### config.mk
export PLATFORM = asap7
export DESIGN_NAME = alarm_ringer
export DESIGN_NICKNAME = d
export VERILOG_FILES = /design/src/rtl/alarm_pkg.sv /design/src/rtl/ringer_beep_gen.sv /design/src/rtl/alarm_ringer.sv
export SDC_FILE = /design/constraint.sdc
export NUM_CORES = 1
export LEC_CHECK = 0
export ABC_AREA = 1
export BUFFER_PORTS_ARGS = -buffer_cell BUFx4_ASAP7_75t_R
export CAP_MARGIN = 0
export CORE_MARGIN = 1
export CORE_UTILIZATION = 50
export CORNER = BC
export DETAILED_ROUTE_END_ITERATION = 10
export GPL_TIMING_DRIVEN = 0
export PLACE_DENSITY = 0.69
export SYNTH_ARGS = -nofsm -noshare
export SYNTH_HDL_FRONTEND = slang
export SYNTH_SLANG_ARGS = --single-unit
### constraint.sdc
# times in ps, capacitances in fF
create_clock -name clk -period 603 [get_ports clk]
set_input_delay 60.3 -clock clk [delete_from_list [all_inputs] [get_ports clk]]
set_output_delay 60.3 -clock clk [all_outputs]
set_load 10 [all_outputs]
### src/rtl/alarm_pkg.sv
// rtl/alarm_pkg.sv - shared types and default parameters for the alarm ringer
//
// Purpose: ringer state encoding and default timing/snooze parameters used by
//          alarm_ringer and ringer_beep_gen.
// Ports:   none (package).
package alarm_pkg;

  typedef enum logic [1:0] {
    IDLE   = 2'd0,
    RING   = 2'd1,
    SNOOZE = 2'd2
  } ring_state_e;

  localparam int BEEP_PERIOD_DEF    = 8;
  localparam int RING_TIMEOUT_S_DEF = 60;
  localparam int SNOOZE_S_DEF       = 300;
  localparam int MAX_SNOOZE_DEF     = 3;

endpackage

### src/rtl/ringer_beep_gen.sv
// rtl/ringer_beep_gen.sv - beep pattern counter for the alarm ringer
//
// Purpose: free-running 0..BEEP_PERIOD-1 counter with synchronous clear and
//          count enable; pattern is high for the first half of each period.
// Ports:
//   clk     in  clock
//   clear   in  synchronous clear to 0 (wins over enable)
//   enable  in  advance the counter this cycle
//   pattern out high while the count is in the first half of the period
module ringer_beep_gen
  import alarm_pkg::*;
#(
  parameter int BEEP_PERIOD = BEEP_PERIOD_DEF
) (
  input  logic clk,
  input  logic clear,
  input  logic enable,
  output logic pattern
);

  localparam int CW = $clog2(BEEP_PERIOD);

  logic [CW-1:0] beep_cnt;

  always_ff @(posedge clk) begin
    if (clear) begin
      beep_cnt <= '0;
    end else if (enable) begin
      beep_cnt <= (beep_cnt == CW'(BEEP_PERIOD - 1)) ? '0 : beep_cnt + CW'(1);
    end
  end

  assign pattern = (beep_cnt < CW'(BEEP_PERIOD / 2));

endmodule

### src/rtl/alarm_ringer.sv
// rtl/alarm_ringer.sv - buzzer sequencer with snooze, stop and ring timeout
//
// Purpose: turns the rising edge of alarm_triggered into a beeping ring,
//          handles snooze/stop button pulses and silences after a timeout.
//          Optional macro ALARM_RINGER_ESCALATE_EN: once all snoozes are used,
//          the buzzer is driven steadily while ringing instead of pulsed.
// Ports:
//   clk, rst         clock, synchronous active-high reset
//   alarm_triggered  alarm level from the clock core (rising edge starts a ring)
//   sec_tick         one-cycle pulse per second
//   snooze, stop     one-cycle debounced button pulses
//   buzzer           beep drive
//   ringing          high while ringing
//   snoozing         high while snoozed
//   snooze_count     snoozes used in the current alarm event
//   missed           one-cycle pulse when ringing times out unanswered
module alarm_ringer
  import alarm_pkg::*;
#(
  parameter int BEEP_PERIOD    = BEEP_PERIOD_DEF,
  parameter int RING_TIMEOUT_S = RING_TIMEOUT_S_DEF,
  parameter int SNOOZE_S       = SNOOZE_S_DEF,
  parameter int MAX_SNOOZE     = MAX_SNOOZE_DEF
) (
  input  logic                              clk,
  input  logic                              rst,
  input  logic                              alarm_triggered,
  input  logic                              sec_tick,
  input  logic                              snooze,
  input  logic                              stop,
  output logic                              buzzer,
  output logic                              ringing,
  output logic                              snoozing,
  output logic [$clog2(MAX_SNOOZE+1)-1:0]   snooze_count,
  output logic                              missed
);

  localparam int SCW = $clog2(MAX_SNOOZE + 1);
  localparam int RW  = $clog2(RING_TIMEOUT_S + 1);
  localparam int SW  = $clog2(SNOOZE_S + 1);

  localparam logic [SCW-1:0] SC_MAX   = SCW'(MAX_SNOOZE);
  localparam logic [RW-1:0]  RING_END = RW'(RING_TIMEOUT_S - 1);
  localparam logic [SW-1:0]  SNZ_END  = SW'(SNOOZE_S - 1);

  ring_state_e   state;
  logic          trig_q;
  logic [RW-1:0] ring_sec;
  logic [SW-1:0] snz_sec;
  logic          edge_seen;
  logic          snz_expire;
  logic          enter_ring;
  logic          pattern;

  assign edge_seen  = alarm_triggered & ~trig_q;
  assign snz_expire = (state == SNOOZE) & ~stop & sec_tick & (snz_sec == SNZ_END);
  // Every entry into RING restarts the beep so the first ringing cycle is high.
  assign enter_ring = ((state == IDLE) & edge_seen) | snz_expire;

  ringer_beep_gen #(
    .BEEP_PERIOD(BEEP_PERIOD)
  ) u_beep (
    .clk    (clk),
    .clear  (rst | enter_ring),
    .enable (state == RING),
    .pattern(pattern)
  );

  always_ff @(posedge clk) begin
    // trig_q keeps sampling during reset so a level still high when reset
    // releases is not mistaken for a fresh edge.
    trig_q <= alarm_triggered;
    if (rst) begin
      state        <= IDLE;
      ring_sec     <= '0;
      snz_sec      <= '0;
      snooze_count <= '0;
      missed       <= 1'b0;
    end else begin
      missed <= 1'b0;
      case (state)
        IDLE: begin
          if (edge_seen) begin
            state        <= RING;
            snooze_count <= '0;
            ring_sec     <= '0;
          end
        end
        RING: begin
          if (stop) begin
            state        <= IDLE;
            snooze_count <= '0;
          end else if (snooze && (snooze_count < SC_MAX)) begin
            state        <= SNOOZE;
            snooze_count <= snooze_count + SCW'(1);
            snz_sec      <= '0;
          end else if (sec_tick) begin
            // A snooze refused at the limit has no effect, so the tick
            // still counts toward the timeout.
            if (ring_sec == RING_END) begin
              state  <= IDLE;
              missed <= 1'b1;
            end else begin
              ring_sec <= ring_sec + RW'(1);
            end
          end
        end
        SNOOZE: begin
          if (stop) begin
            state        <= IDLE;
            snooze_count <= '0;
          end else if (sec_tick) begin
            if (snz_sec == SNZ_END) begin
              state    <= RING;
              ring_sec <= '0;
            end else begin
              snz_sec <= snz_sec + SW'(1);
            end
          end
        end
        default: state <= IDLE;
      endcase
    end
  end

  assign ringing  = (state == RING);
  assign snoozing = (state == SNOOZE);

`ifdef ALARM_RINGER_ESCALATE_EN
  assign buzzer = ringing & (pattern | (snooze_count == SC_MAX));
`else
  assign buzzer = ringing & pattern;
`endif

endmodule

==> reports/results.tsv, run 1 <==
metric	value	unit
status	complete, no violations	
grt_max_degree	15	
cts_tree	done	
crit_path_start	state[1]$_SDFFE_PP0P_	
syn-instance-count	232	
p_sw_share	41.42	%
p_leak	17.57	nW
pwr-share-clk	19.0	%
cts_root_buf	BUFx2	
drt_pass1_iterations	3	
crit_path_end_kind	flop	
area_growth	10.47	%
yosys.cell_types.count	25	
hold_viol	0	
cap_violations	0	
fin_crit_sh	37.55	%
yosys.area.top_type	DFFHQNx1	
via_per_inst	6.050	
vias	1815	
fmax	4417	MHz
place.gp.congestion	0.5199	
synth-main-ff-cell	DFFHQNx1	
p_int	87.74	uW
critPathRequiredTime	630	ps
synth_area_leaders	DFFHQNx1, NAND2x1, OAI21x1, AOI21x1, NOR2x1	
synthArstFlopShare	0	%
slowest_delay	42	ps
post-cts-setup-buffers	0	
clk_path_buf_depth	2	
tightestPinTransition	83.09	ps
sequentialPowerShare	43.3	%
p_sw	62.06	uW
start_util	51.12	%
finalMaxSlewViolations	0	
finalSetupViolations	0	
max_slew_margin	74.03	%
cts_buffers	3	
cp_max_fo	10	
grt_usage	6.604	%
dpl_cell_area	30.17	sq um
clock_latency	39	ps
post-route-min-period	226.4	ps
postRouteWirelength	423	um
final_area	30.46	sq um
antenna_left	0	
power_density	4919	nW/um^2
timing.rr.start	state[1]$_SDFFE_PP0P_	
pin_count	12	
power	149.8	uW
nets	253	
core_area	53.93	sq um
die_width	9.425	um
vdd_drop_max	1060	uV
die_y	9.425	um
avgSynthCellArea	0.1188	sq um
path_clk_slew	34	ps
cp_cell_sequence	BUFx3 -> INVx2 -> NAND2x1 -> NOR2x2 -> NOR2x2 -> NAND2x1 -> AOI21x1	
drive_gt1_share	17.48	%
min-delay-start	alarm_triggered	
clock_sinks	24	
overflow	0	
tns	0	ps
syn_area	27.57	sq um
drt_drc_violations_left	0	
yosys_warnings	1	
crit_type	reg2reg	
grt_first_pass_wirelength	764	um
rsz0062_at_grt	false	
cp.arrival	254	ps
row_count	27	
drt_iter0_markers	14	
worstSetupStartpointType	flop	
yosysSeqAreaShare	25.38	%
antenna_cells	0	
wl_per_cell	1.410	um
first_global_vias	1811	
place.port_buffers	10	
syn_nets	238	
cts_hold_buf	0	
cts_resized	0	
synth-seq-cells	24	
die_area	88.83	sq um
skew	4.075	ps
power_frac_comb	37.7	%
yosys.area.top_type_share	25.38	%
htree_levels	1	
place.detailed.hpwl	332.1	um
critPathSlowestCell	NOR2x2	
fillers	323	
min_path_type	in2reg	
-- cell type report --
class	count	area, sq um	area share (%)
clock inverters	1	0.07290	0.2393
multi-input cells	169	18.56	60.94
plain buffers	5	0.4520	1.484
well taps	54	1.575	5.170
clock buffers	3	0.2187	0.7180
repair buffers	10	1.021	3.351
flip-flops and latches	24	6.998	22.98
inverters	34	1.560	5.122
-- stage by stage --
stage               setup WS (ps)  std cells  hold WS, ps  util, %
finish                      376.6        300        24.53    56.47
global route                367.9        300        21.82    56.47
CTS                         377.1        300        23.69    56.47
detailed placement          361.0        296        49.59    55.93
global placement            361.0        296        49.37    55.93
floorplan                   383.9        232        47.53        -
-- logic make-up (layout without fill, tap and decap cells) --
| family | Yosys count | count (layout) | synth area share (%) |
|---|---|---|---|
| xor gates and xnor gates | 4 | 4 | 2.327 |
| and+or+nand+nor | 102 | 102 | 38.71 |
| DFF | 24 | 24 | 25.38 |
| buffers and inverters | 39 | 53 | 7.298 |
| AOI/OAI and AO/OA | 63 | 63 | 26.28 |
-- path summary, 6_finish.rpt --
check        cells after the start                      end  slack (ps)
min reg2reg                      2    state[0]$_SDFFE_PP0P_          51
max                              7  snz_sec[6]$_SDFFE_PP0P_         377
min                              1           trig_q$_DFF_P_          25
max reg2reg                      7  snz_sec[6]$_SDFFE_PP0P_         377
-- routing by layer --
metal  vias to the layer above  routed length (um)  track usage [%]
M5                           0                  10            1.947
M1                         776                   -                -
M2                         981                 170            14.42
M3                          47                 221            13.98
M6                           0                   0                0
M4                          11                  21            1.351
M7                           -                   0                0
-- flip-flops by register name, summed over array words and instances (netlist names) --
| register | cells |
|---|---|
| missed | 1 |
| snooze_count | 2 |
| u_beep.beep_cnt | 3 |
| ring_sec | 6 |
| state | 2 |
| snz_sec | 9 |
| trig_q | 1 |
-- synth_stat cells (all sizes together), types with 2 or more instances --
cell type  instances
AND2               2
XOR2               4
NOR2              36
NAND3             13
AND3               5
DFFHQN            24
INV               34
NOR3               6
AO21               2
AOI21             25
OA21               7
NAND2             37
OAI21             26
BUF                5
OR2                2
-- power by group through the flow --
stage / registers (mW) / clock network (mW) / logic, mW
6_report: 0.0649 / 0.0285 / 0.0565
5_1_grt: 0.0650 / 0.0307 / 0.0589
4_1_cts: 0.0649 / 0.0289 / 0.0569
3_5_place_dp: 0.0672 / 0 / 0.0568
3_3_place_gp: 0.0672 / 0 / 0.0567
2_1_floorplan: 0.0670 / 0 / 0.0489
-- critical path: cells and delay by family, from the launching register on --
| family | cells | cell delay [ps] |
|---|---|---|
| and+or+nand+nor | 4 | 127 |
| DFF | 1 | 40 |
| buffers and inverters | 2 | 32 |
| AOI/OAI and AO/OA | 1 | 10 |
-- layout by cell type (no fill, tap or decap), drive strengths merged --
cell type / instances
NAND2: 37
NOR2: 36
INV: 35
OAI21: 26
AOI21: 25
DFFHQN: 24
BUF: 18
NAND3: 13
OA21: 7
NOR3: 6
AND3: 5
XOR2: 4
AO21: 2
AND2: 2
OR2: 2
AOI22: 1
OAI22: 1
AND4: 1
OA211: 1
Note: power is estimated with default switching activity, not from simulation.
==> inputs of run 2 (changes only) <==
PLACE_DENSITY = 0.72   (was 0.69)
clock period = 182 ps   (was 603 ps; I/O delays follow)
==> run 2 against run 1 <==
Compared with the run above: clock power grew to 3.5 times the previous value; final cell count grew 8.7%; clock skew shrank 0.54 ps; non-clock buffer count grew 26; first-iteration DRC count grew 29%; flip-flop and latch count is the same; routed wire length grew 9.2%; via count grew 7.4%; die area is the same; design area grew 9.9%; critical path depth grew 2; global-route usage grew 0.15 points; critical path type unchanged; largest cell class unchanged; largest power group is now combinational cells.
==> reports/results.tsv, run 2 (synthesis results as in run 1) <==
metric	value	unit
placedCellCount	296	
tightestPinTransition	63.74	ps
die_width	9.425	um
status	complete, no violations	
skew	3.531	ps
antenna_left	0	
place.gp.congestion	0.5261	
clock_sinks	24	
fmax	5595	MHz
drt_drc_violations_left	0	
rr_endpoint	snz_sec[2]$_SDFFE_PP0P_	
grt_max_degree	14	
start_util	51.12	%
rsz0062_at_grt	true	
final-seq-area	7.042	sq um
reg2regPathDepth	9	
via_per_inst	5.982	
cts_root_buf	BUFx2	
utilization	62.04	%
finalSetupViolations	0	
vias	1950	
grt_usage	6.754	%
pre_cts_slack	-36.22	ps
multi_input_area	18.91	sq um
drt_iter0_markers	18	
path_clk_slew	32	ps
cts_tree	done	
overflow	0	
critPathSlowestCell	DFFHQNx1	
finalNonFillerCells	326	
worstSetupStartpointType	flop	
tns	0	ps
place.detailed.hpwl	326.7	um
finalMaxSlewViolations	0	
antenna_cells	0	
crit_path_end_kind	flop	
crit_path_start	state[1]$_SDFFE_PP0P_	
cp_max_fo	6	
drive_gt1_share	29.04	%
crit_type	reg2reg	
wl_per_cell	1.417	um
nets	279	
top_regs	snz_sec x9, ring_sec x6, u_beep.beep_cnt x3	
drt_pass1_iterations	3	
core_area	53.93	sq um
timing.rr.start	state[1]$_SDFFE_PP0P_	
place.port_buffers	10	
power_density	16300	nW/um^2
fin_crit_sh	98.21	%
cpMostUsedCell	NOR2x2	
min_path_type	in2reg	
regMostFlops	snz_sec	
cts_buffers	3	
vdd_drop_max	3461	uV
pin_count	12	
p_leak	21.50	nW
max_slew_margin	80.08	%
row_count	27	
hold_viol	0	
final_cell_mix	INVx1, NAND2x1, NOR2x1	
grt_first_pass_wirelength	764	um
fin_ws	3.254	ps
cp.arrival	205	ps
cp_cell_sequence	BUFx6f -> INVx6 -> NOR2x2 -> AOI22x1 -> NAND2x2 -> NOR2x2 -> BUFx3 -> NAND2x1 -> AOI21x1	
cap_violations	0	
area_growth	21.36	%
power	545.3	uW
fillers	294	
first_global_vias	1756	
post-route-min-period	178.7	ps
r2r_slack	3	ps
clk_path_buf_depth	2	
clock_latency	38	ps
postRouteWirelength	462	um
htree_levels	1	
die_y	9.425	um
slowest_delay	42	ps
die_area	88.83	sq um
largest_reg_flops	9	
crit_end	snz_sec[2]$_SDFFE_PP0P_	
critPathRequiredTime	208	ps
-- run 2: cell types whose count changed in the layout (fill, tap and decap cells not counted), sizes merged --
cell | previous run | this run
BUF | 18 | 45
INV | 35 | 34
-- run 2: timing repair --
action | in CTS | in global routing
setup endpoints to repair | 17 | 20
gates resized for setup | 9 | 5
pin swaps | 5 | 7
setup buffers | 10 | 13
gates cloned | 0 | 0
hold endpoints to repair | 7 | 0
hold buffers | 3 | 0
-- run 2: worst min-delay path by stage --
stage	startpoint	end	slack (ps)	cells past startpoint
after floorplan	alarm_triggered	trig_q$_DFF_P_	9	0
after global placement	alarm_triggered	trig_q$_DFF_P_	26	1
after detailed placement	alarm_triggered	trig_q$_DFF_P_	26	1
after CTS	rst	ring_sec[1]$_SDFFE_PP0P_	6	3
after global routing	rst	ring_sec[1]$_SDFFE_PP0P_	5	3
final	rst	ring_sec[1]$_SDFFE_PP0P_	6	3
-- run 2: stage by stage --
step                      hold slack (ps)  area, sq um
after global placement              25.80        30.28
after global routing                5.238        33.46
final                               5.622        33.46
after CTS                           6.152        32.19
after floorplan                     9.002        27.69
after detailed placement            25.96        30.28
-- run 2: critical path: cells and delay by family, from the launching register on --
kind	cells	cell delay, ps
simple gates	4	47
flops	1	42
buf+inv	3	43
compound gates	2	30
-- run 2: area by class of cell --
class / instances / share of cell area, %
clock buffer: 4 / 1.002
tap: 54 / 4.706
multi-input combinational: 169 / 56.51
timing repair buffer: 36 / 10.33
inverter: 34 / 4.880
sequential: 24 / 21.05
buffer: 5 / 1.525
-- run 2: power breakdown --
group          leakage [nW]  internal, mW  switching (mW)
sequential             4.07         0.209         0.00621
clock                 0.217        0.0358          0.0646
combinational          17.2        0.0843           0.146
-- run 2: per-layer routing --
layer	up-vias	GRT usage (%)	routed length, um
M2	1045	15.48	180
M6	0	0	0
M7	-	0	0
M1	828	-	-
M5	0	1.461	9
M4	10	1.863	34
M3	67	13.69	238
==> inputs of run 3 (changes only) <==
CORE_UTILIZATION = 55   (was 50)
MAX_ROUTING_LAYER = M5   (was default)
PLACE_DENSITY = 0.78   (was 0.72)
==> run 3 against run 2 <==
Compared with the run above: register-to-register slack worse by 4 ps; critical path type unchanged; design area grew 1.3%; highest routed layer unchanged; critical endpoint unchanged; count of clock-buffer cells in the layout is 1 lower; first-iteration DRC count down 39%; worst setup slack lost 3.7 ps; clock skew about the same; the run now ends with setup timing unresolved; largest cell class unchanged; critical path depth fell by 2.
==> reports/results.tsv, run 3 (synthesis results as in run 1) <==
metric	value	unit
status	finished, violations left	
failed_checks	setup timing	
pre_cts_slack	-36.39	ps
path_buf_inv	1	
rr_endpoint	snz_sec[2]$_SDFFE_PP0P_	
die_width	9.080	um
place.detailed.hpwl	335.3	um
first_global_vias	1886	
fin_crit_sh	100.2	%
r2r_slack	-0.5	ps
grt_max_degree	15	
cts_buffers	3	
drt_pass1_iterations	3	
drt_drc_violations_left	0	
regMostFlops	snz_sec	
tightestPinTransition	63.23	ps
fillers	258	
die_y	9.080	um
drt-m2-wl	175	um
wl_m3	266	um
finalNonFillerCells	328	
postRouteWirelength	476	um
grt_usage	9.950	%
cts_tree	done	
nets	285	
min_path_type	in2reg	
pin_count	12	
vias	1968	
overflow	0	
hold_depth	3	
max_slew_margin	80.24	%
cap_violations	0	
reg2regPathDepth	7	
p_leak	22.31	nW
hold_end	ring_sec[4]$_SDFFE_PP0P_	
tns	-1.020	ps
via_per_inst	6.000	
min-delay-start	rst	
area_growth	22.90	%
grt_first_pass_wirelength	795	um
worstSetupStartpointType	flop	
antenna_cells	0	
die_area	82.45	sq um
largest_reg_flops	9	
fmax	5481	MHz
core_area	47.39	sq um
path_clk_slew	33	ps
htree_levels	1	
cp_max_fo	5	
drt_iter0_markers	11	
placedCellCount	292	
cp_cell_sequence	INVx2 -> NOR3x1 -> NAND3x1 -> NOR2x2 -> NOR2x2 -> NAND2x1 -> AOI21x1	
critPathSlowestCell	DFFHQNx2	
route.m4.wl	24	um
start_util	58.19	%
place.port_buffers	10	
cts_root_buf	BUFx2	
clock_sinks	24	
top_regs	snz_sec x9, ring_sec x6, u_beep.beep_cnt x3	
slowest_delay	57	ps
critPathRequiredTime	209	ps
cpMostUsedCell	NOR2x2	
post-route-min-period	182.5	ps
vdd_drop_max	3770	uV
clock_latency	38	ps
crit_path_start	snz_sec[6]$_SDFFE_PP0P_	
finalMaxSlewViolations	0	
final_area	33.88	sq um
timing.rr.start	snz_sec[6]$_SDFFE_PP0P_	
path_delay_family	simple AND/OR/NAND/NOR gates	
utilization	71.51	%
skew	3.539	ps
finalSetupViolations	3	
crit_path_end_kind	flop	
clk_path_buf_depth	2	
rsz0062_at_grt	true	
final_cell_mix	INVx1, NAND2x1, NOR2x1	
dpl_cell_area	30.17	sq um
row_count	25	
wl_per_cell	1.451	um
power_density	16230	nW/um^2
fin_ws	-0.4503	ps
cp.arrival	210	ps
crit_type	reg2reg	
hold_viol	0	
place.gp.congestion	0.5291	
antenna_left	0	
drive_gt1_share	30.94	%
run 3: cell types whose count changed in the layout (fill, tap and decap cells not counted):
cell and change:
DFFHQNx1 -1, BUFx3 +6, NOR2x2 +1, BUFx4 -1, INVx3 +1, DFFHQNx2 +1
BUFx4f -1
run 3: power by group:
| group | internal (mW) | total [mW] | switching (mW) | leakage, nW |
|---|---|---|---|---|
| logic | 0.0927 | 0.241 | 0.149 | 18.0 |
| clock network | 0.0260 | 0.0935 | 0.0675 | 0.179 |
| registers | 0.209 | 0.215 | 0.00609 | 4.12 |
| total | 0.327 | 0.550 | 0.222 | 22.3 |
run 3: area by class of cell:
cell class | instances | area (sq um) | area share [%]
buffer | 5 | 0.5103 | 1.506
clock buffer | 3 | 0.2187 | 0.6454
clock inverter | 1 | 0.07290 | 0.2151
inverter | 34 | 1.633 | 4.819
multi-input combinational | 170 | 19.06 | 56.24
sequential | 24 | 7.057 | 20.83
tap | 50 | 1.458 | 4.303
timing repair buffer | 41 | 3.878 | 11.45
run 3: how the worst max path moves through the flow:
| stage | end | slack [ps] | cells after the start |
|---|---|---|---|
| after global routing | snz_sec[8]$_SDFFE_PP0P_ | -7 | 10 |
| after CTS | snz_sec[0]$_SDFFE_PP0P_ | 0.1 | 9 |
| final | snz_sec[2]$_SDFFE_PP0P_ | -0.5 | 7 |
| after floorplan | snz_sec[0]$_SDFFE_PP0P_ | -35 | 9 |
| after global placement | snz_sec[2]$_SDFFE_PP0P_ | -35 | 9 |
| after detailed placement | snz_sec[0]$_SDFFE_PP0P_ | -36 | 9 |
run 3: through the flow:
stage	hold WS [ps]	power [mW]
finish	6.054	0.5498
global route	5.712	0.5629
CTS	5.932	0.5410
detailed placement	25.90	0.4147
global placement	25.81	0.4136
floorplan	9.002	0.3881
run 3: per-layer routing:
metal / GRT usage [%] / part of all wire, % / vias up
M1: - / - / 841
M2: 15.37 / 37 / 1057
M3: 17.68 / 56 / 59
M4: 1.655 / 5.0 / 11
M5: 1.840 / 1.9 / 0
M6: - / 0 / 0
M7: - / 0 / -
run 3: worst min-delay path, cell delays in order:
cell and delay (ps):
BUFx2 10, BUFx2 21, AOI21x1 8
run 3: what timing repair did:
action	in CTS	in global routing
endpoints found under the hold margin	7	0
endpoints found under the setup margin	17	17
cloned	1	0
pin swaps	5	15
resized for setup	12	4
setup buffers	19	9
hold buffers	3	0
